===== config.mk =====
export PLATFORM = asap7
export DESIGN_NAME = uart_word_rx
export DESIGN_NICKNAME = d
export VERILOG_FILES = /design/src/rtl/uart_word_rx.sv
export SDC_FILE = /design/constraint.sdc
export NUM_CORES = 1
export LEC_CHECK = 0
export BUFFER_PORTS_ARGS = -buffer_cell BUFx3_ASAP7_75t_R
export CAP_MARGIN = 40
export CORE_MARGIN = 1
export CORE_UTILIZATION = 25
export CORNER = BC
export DETAILED_ROUTE_END_ITERATION = 16
export GPL_TIMING_DRIVEN = 0
export SKIP_CTS_REPAIR_TIMING = 1
export SYNTH_ARGS = -nofsm -noshare
export SYNTH_HDL_FRONTEND = slang
export SYNTH_SLANG_ARGS = --single-unit
export TNS_END_PERCENT = 30

===== constraint.sdc =====
# times in ps, capacitances in fF
create_clock -name clk -period 330 [get_ports clk]
set_clock_uncertainty 10 [all_clocks]
set_input_delay 33 -clock clk [delete_from_list [all_inputs] [get_ports clk]]
set_output_delay 33 -clock clk [all_outputs]
set_load 1 [all_outputs]

===== src/rtl/uart_word_rx.sv =====
// UART receiver (8N1, LSB first) that packs four bytes little-endian into a word
// and queues words in a 4-deep FIFO, read by a one-word-per-request handshake.
module uart_word_rx #(
   parameter int unsigned CLKS_PER_BIT = 868
) (
   input  logic        clk,
   input  logic        reset,
   input  logic        rxd,
   input  logic        readflag,
   output logic [31:0] recvdata,
   output logic        recv_valid,
   output logic [2:0]  word_count,
   output logic        overflow,
   output logic        framing_err
);

   // state | meaning
   // IDLE  | line idle, waiting for a falling edge on the synchronized line
   // START | half a bit period in, confirm the start bit is still low
   // DATA  | sample 8 data bits, one per bit period, LSB first
   // STOP  | sample the stop bit; high accepts the byte, low is a framing error
   typedef enum logic [1:0] {IDLE, START, DATA, STOP} state_t;

   localparam logic [15:0] BIT_LAST  = 16'(CLKS_PER_BIT - 1);
   localparam logic [15:0] HALF_LAST = 16'(CLKS_PER_BIT / 2 - 1);

   state_t      state, state_nxt;
   logic        rxd_meta, rxd_sync;
   logic [15:0] timer;
   logic [2:0]  bit_idx;
   logic [7:0]  shift_reg;
   logic [1:0]  byte_cnt;
   logic [23:0] word_buf;
   logic        timer_clr, bit_sample, byte_ok, frame_bad;

   logic [31:0] fifo_mem [4];
   logic [1:0]  wr_ptr, rd_ptr;
   logic [2:0]  count;
   logic        armed;
   logic        word_done, full, push, pop;
   logic [31:0] word_in;

   always_ff @(posedge clk) begin
      if (reset) begin
         rxd_meta <= 1'b1;
         rxd_sync <= 1'b1;
      end else begin
         rxd_meta <= rxd;
         rxd_sync <= rxd_meta;
      end
   end

   always_ff @(posedge clk) begin
      if (reset) state <= IDLE;
      else       state <= state_nxt;
   end

   always_comb begin
      state_nxt  = state;
      timer_clr  = 1'b0;
      bit_sample = 1'b0;
      byte_ok    = 1'b0;
      frame_bad  = 1'b0;
      case (state)
         IDLE: begin
            timer_clr = 1'b1;
            if (!rxd_sync) state_nxt = START;
         end
         START: begin
            if (timer == HALF_LAST) begin
               timer_clr = 1'b1;
               state_nxt = rxd_sync ? IDLE : DATA;
            end
         end
         DATA: begin
            if (timer == BIT_LAST) begin
               timer_clr  = 1'b1;
               bit_sample = 1'b1;
               if (bit_idx == 3'd7) state_nxt = STOP;
            end
         end
         STOP: begin
            if (timer == BIT_LAST) begin
               timer_clr = 1'b1;
               state_nxt = IDLE;
               if (rxd_sync) byte_ok   = 1'b1;
               else          frame_bad = 1'b1;
            end
         end
         default: state_nxt = IDLE;
      endcase
   end

   always_ff @(posedge clk) begin
      if (reset) begin
         timer       <= '0;
         bit_idx     <= '0;
         shift_reg   <= '0;
         byte_cnt    <= '0;
         word_buf    <= '0;
         framing_err <= 1'b0;
      end else begin
         timer       <= timer_clr ? 16'd0 : timer + 16'd1;
         framing_err <= frame_bad;
         if (bit_sample) begin
            shift_reg <= {rxd_sync, shift_reg[7:1]};
            bit_idx   <= bit_idx + 3'd1;
         end
         // The fourth byte goes straight into the pushed word, not word_buf.
         if (byte_ok) begin
            byte_cnt <= byte_cnt + 2'd1;
            case (byte_cnt)
               2'd0:    word_buf[7:0]   <= shift_reg;
               2'd1:    word_buf[15:8]  <= shift_reg;
               2'd2:    word_buf[23:16] <= shift_reg;
               default: ;
            endcase
         end
      end
   end

   assign word_done = byte_ok && (byte_cnt == 2'd3);
   assign word_in   = {shift_reg, word_buf};
   assign full      = (count == 3'd4);
   assign pop       = readflag && armed && (count != 3'd0);
   assign push      = word_done && (!full || pop);

   always_ff @(posedge clk) begin
      if (push) fifo_mem[wr_ptr] <= word_in;
   end

   always_ff @(posedge clk) begin
      if (reset) begin
         wr_ptr     <= '0;
         rd_ptr     <= '0;
         count      <= '0;
         armed      <= 1'b1;
         recvdata   <= '0;
         recv_valid <= 1'b0;
         overflow   <= 1'b0;
      end else begin
         recv_valid <= pop;
         if (push) wr_ptr <= wr_ptr + 2'd1;
         if (pop) begin
            recvdata <= fifo_mem[rd_ptr];
            rd_ptr   <= rd_ptr + 2'd1;
         end
         case ({push, pop})
            2'b10:   count <= count + 3'd1;
            2'b01:   count <= count - 3'd1;
            default: count <= count;
         endcase
         if (word_done && full && !pop) overflow <= 1'b1;
         if (!readflag) armed <= 1'b1;
         else if (pop)  armed <= 1'b0;
      end
   end

   assign word_count = count;

endmodule

# Word-level counts from Yosys, hierarchy flattened
# Memories as Yosys holds them, arrays and structs flattened. A register that Yosys moved wholly into a read port is not among the register bits.
# Index checks and enable logic that the tools add are counted.
# word_totals
regBits,68
latchBits,0
mem_bits_rw,128
mem_bits_ro,0
input_bits,4
elab_cells,84
mem_count,1
# classes
n_addsub,7
n_mul,0
div_mod_pow,0
n_lt_le_gt_ge,0
eq_ne,17
n_shift,0
mux,18
bitwise_logic,3
reduce_logical,21
# memory_table
memory,words,width,read_ports,rd_clocked_by_memory_dff,wr,line_no,text
fifo_mem,4,32,1,1,1,36,logic [31:0] fifo_mem [4];
# op_table
operator,count
16-bit by 1-bit adder with 16-bit output (second input constant),1
16-bit by 10-bit equality test with 1-bit output (second input constant),1
16-bit by 9-bit equality test with 1-bit output (second input constant),1
2-bit 2-to-1 mux,6
2-bit equality test (second input constant),5
2-bit inequality test (second input constant),5
1-bit 2-to-1 mux,9
2-bit one-hot mux with 4 select lines,1
2-bit by 1-bit adder with 2-bit output (second input constant),3
3-bit by 1-bit adder with 3-bit output (second input constant),2
2-bit by 1-bit equality test with 1-bit output (second input constant),3
3-bit equality test (second input constant),2
1-bit logical AND,6
3-bit one-hot mux with 2 select lines,1
2-bit AND reduction,3
2-bit OR reduction,3
5-bit AND reduction,1
2-bit logical NOT,2
1-bit inverter,3
1-bit one-hot mux with 3 select lines,1
3-bit nonzero test,1
3-bit OR reduction,1
3-bit by 1-bit subtractor with 3-bit output (second input constant),1
1-bit logical NOT,2
other kinds (2),2

# Longest topological paths before layout
# logic_depth
word_depth,7
mapped_depth,8
depth_no_buf,6

# Worst setup path after synthesis
# No wires, ideal clock.
# synth_timing
path_kind,reg2reg
startpoint,register timer[1]
endpoint,register timer[15]
setup_time_ps,15.0
arrival_time_ps,227.2
path_slack_ps,77.8
path_stages_with_launch,7
n_path_buf,0
synth_period_minus_slack_ps,252.2
path_cell_list,DFFHQNx1 -> OR5x1 -> OR4x1 -> OR4x1 -> OR3x1 -> XOR2x2 -> AND2x2
# synth_via
elab_chain_cells,4
elab_cells_between_ends,7
cone_classes,add/sub: 1; eq/ne: 2; mux: 3; reduce/logical: 1
# synth_lines
item,line_no,text
"start, declared",29,logic [15:0] timer;
"start signal, assigned",103,timer <= timer_clr ? 16'd0 : timer + 16'd1;
16-bit by 9-bit equality test with 1-bit output or 16-bit by 10-bit equality test with 1-bit output (tied branches),"70, 76, 83",
1-bit 2-to-1 mux (on tied branches),"70, 76, 83",
1-bit one-hot mux with 3 select lines,64,case (state)
2-bit OR reduction (no line),n/a,
# Parallel ways exist; a longest one is shown, timed or not.
# A chain may end at the register's enable or synchronous reset.

# Final worst setup path
# layout_timing
startpoint,register timer[10]
endpoint,memory fifo_mem[1][22]
# layout_via
elab_chain_cells,7
# layout_lines
item,line_no,text
16-bit by 10-bit equality test with 1-bit output,83,if (timer == BIT_LAST) begin
1-bit 2-to-1 mux,83,
1-bit 2-to-1 mux,64,
1-bit logical AND,122,assign word_done = byte_ok && (byte_cnt == 2'd3);
1-bit logical AND,126,assign push = word_done && (!full || pop);
1-bit 2-to-1 mux,129,if (push) fifo_mem[wr_ptr] <= word_in;
1-bit 2-to-1 mux (implied by the code),129,
"end, declared",36,
# Every way passes these cells.

==> metrics.md <==
| Metric | Value |
|---|---|
| Status | complete, no violations |
| Clk slew on worst S/H paths | 15 ps |
| Post-synthesis compound-gate area fraction | 0.217 |
| Syn_area_per_cell | 0.135 um^2 |
| Simple-gate share of the synthesized area | 0.233 |
| CP required | between 300 and 400 ps |
| Worst r2r src | timer[10] |
| H-tree lvl count | 1 |
| Sw frac | 0.263 |
| Setup TNS | 0 ps |
| Wire per inst | 2.49 um |
| DR vias/cell | 7.22 |
| Synth warn | 1 |
| Setup repair after global routing missed its margin | false |
| Vias | 9635 |
| DR iter-0 viols | approximately 220 |
| Num ports | 42 |
| Pre-CTS setup slack | 62.7 ps |
| Maxcap violations | 0 |
| Worst skew pair latency | 63 ps |
| Clk sinks | 228 |
| GRT overflow | 0 |
| Row cnt | between 80 and 90 |
| Die area | 686 um^2 |
| Max Fanout on Critical Path | 10 |
| Sw Pwr | roughly 0.67 mW |
| Adder-cell share of the synthesized area | 0 |
| CP Capture Point | fifo_mem[1][22] |
| Crit. Startpoint | timer[10] |
| Gate Count Post-Synth | 1087 |
| Nets@finish | 1153 |
| Power Internal | 1.87 mW |
| Largest register FFs | 128 |
| Leak Pwr | 116 nW |
| GRT Overall Usage | 0.0582 |
| Least-Margin Pin Slew | 65.2 ps |
| Cts bufs inserted | 14 |
| Largest regs | fifo_mem (128), recvdata (32), word_buf (24) |
| Utilization after layout | 0.278 |
| Detail Placement HPWL | 2330 um |
| Comb power frac | 0.210 |
| Sequential fraction of the synthesis area | 0.454 |
| Crit path DAT | 314 ps |
| Vias in the first global route | 8442 |
| Fin crit period | 275 ps |
| Max frequency | about 3600 MHz |
| Antenna Nets Post-Route | 0 |
| WL final | roughly 3300 um |
| Clk network pwr share | 0.329 |
| Area Growth Syn to Fin | 10.1% |
| Hold Fails Final Rpt | 0 |
| Placed cell area | 155 um^2 |
| Worst IR Drop VDD | approximately 4.5 mV |
| Reg2reg path depth | 8 |
| Endpoints failing setup | 0 |
| CTS tree | done |
| Reg2reg end | fifo_mem[1][22] |
| Largest net degree at the start of global routing | 24 |
| First-pass DRT Iterations | 4 |
| Fin crit share | 0.835 |
| Kind of critical path | reg -> reg |
| Fill cell count | 2543 |
| IO Port Bufs | 41 |
| Max-slew violation count | 0 |
| Crit end category | flop |
| Hold depth | 4 |
| Placer's final routability congestion estimate | 0.552 |
| Syn Std Cell Area | 146 um^2 |
| Die X | around 26 um |
| XOR/XNOR share of the synthesized area | 0.00986 |
| CTS max path bufs | 3 |
| Largest family of logic cells by synthesized area | simple AND/OR/NAND/NOR gates |
| Core Footprint | 580 um^2 |
| Post-route setup slack | 54.6 ps |
| Die Y | between 20 and 30 um |
| Synth cell types | 30 |
| Worst hold path class | in -> reg |
| Share of layout cells above drive strength 1 | 0.395 |
| R2R Setup Slk | between 50 and 60 ps |
| PD cells | 15800 nW/um^2 |
| Sequential share of power | 0.461 |
| Synthesis-stage register bit count | 228 |
| Rel. slew slack | 0.796 |
| # diodes | 0 |
| Design area | 161 um^2 |
| First-pass GRT wire length | 4910 um |
| Top reg by flops | fifo_mem |
| Post-Syn Nets | 1091 |
| Root buffer cell | BUFx8 |
| CP Launch Type | flop |
| Drt drc | 0 |
| Initial Utilization | 0.252 |
## per-layer routing
| layer | global-route usage | wire length, um | up-vias |
|---|---|---|---|
| M7 | 0 | 0 | - |
| M5 | 0.00768 | 45 | 0 |
| M1 | - | - | 3710 |
| M3 | 0.117 | 1600 | 421 |
| M2 | 0.146 | 1450 | 5455 |
| M4 | 0.00988 | 225 | 49 |
| M6 | 0 | 0 | 0 |
## worst max-delay path, stage by stage, from the launching register on
cell,delay (ps)
DFFHQNx1,49
AND4x1,26
NAND2x1,18
OR3x2,38
BUFx6f,20
OR4x2,42
BUFx6f,22
AND2x2,18
AOI21x1,9
## synthesized netlist by cell type
library cell	count	area [um^2]
AND4x1	18	1.84
OR2x2	7	0.612
AND3x1	20	1.75
OAI21x1	2	0.233
OR5x1	3	0.350
OA21x2	52	5.31
NOR3x1	2	0.321
INVx1	96	4.20
BUFx2	84	6.12
DFFHQNx1	228	66.5
OR3x1	32	2.80
OR4x2	3	0.350
BUFx6f	11	1.60
AOI21x1	98	11.4
NAND2x1	141	12.3
NAND3x1	1	0.160
AND5x1	1	0.117
XOR2x2	4	0.642
AO22x1	1	0.131
AO32x1	1	0.117
XNOR2x2	5	0.802
BUFx3	3	0.262
BUFx4f	3	0.350
AND2x2	129	11.3
OA211x2	85	9.91
OR3x2	1	0.102
AO21x1	15	1.31
NOR2x1	9	0.787
OR4x1	13	1.33
AOI211x1	19	3.32
## per-stage QoR
step	power [mW]	hold slack (ps)	cells
global placement	1.74	20.6	1306
floorplan	1.59	20.4	1087
finish	2.54	0.493	1335
detailed placement	1.75	20.7	1306
global route	2.61	0.209	1335
CTS	2.56	-29.8	1330
## cell type report
cell class | count | area, um^2 | area share
multi-input cells | 662 | 67.3 | 0.418
flip-flops and latches | 228 | 66.5 | 0.413
plain buffers | 101 | 8.34 | 0.0518
clock buffers | 22 | 5.45 | 0.0338
well taps | 178 | 5.19 | 0.0322
inverters | 96 | 4.20 | 0.0261
repair buffers | 46 | 3.95 | 0.0245
clock inverters | 2 | 0.175 | 0.00109
## power groups by stage
| stage | Clock [mW] | Sequential, mW | Combinational (mW) |
|---|---|---|---|
| 6_report | 0.836 | 1.17 | 0.534 |
| 3_3_place_gp | 0 | 1.21 | 0.535 |
| 2_1_floorplan | 0 | 1.21 | 0.381 |
| 3_5_place_dp | 0 | 1.21 | 0.537 |
| 4_1_cts | 0.846 | 1.17 | 0.539 |
| 5_1_grt | 0.873 | 1.17 | 0.563 |
## cells in the final DEF, fill, tap and decap left out, types with 19 or more instances in the layout
| cell type | n |
|---|---|
| AOI211x1 | 19 |
| NAND2x1 | 141 |
| INVx1 | 96 |
| BUFx2 | 91 |
| OA211x2 | 85 |
| OR3x1 | 32 |
| OA21x2 | 52 |
| BUFx3 | 44 |
| DFFHQNx1 | 228 |
| AND3x1 | 20 |
| AND2x2 | 129 |
| AOI21x1 | 98 |
## cell families after synthesis
| logic type | count (synthesis) |
|---|---|
| flip-flops | 228 |
| XOR/XNOR | 9 |
| AO/OA/AOI/OAI | 273 |
| buffers and inverters | 197 |
| AND/OR/NAND/NOR | 380 |
## how the worst min path moves through the flow
stage / start / endpoint
2_1_floorplan: rxd_meta / rxd_sync
3_3_place_gp: rxd_meta / rxd_sync
3_5_place_dp: rxd_meta / rxd_sync
4_1_cts: rxd / rxd_meta
5_1_grt: readflag / armed
6_report: readflag / armed
No activity file was read; power rests on OpenSTA's default activity.
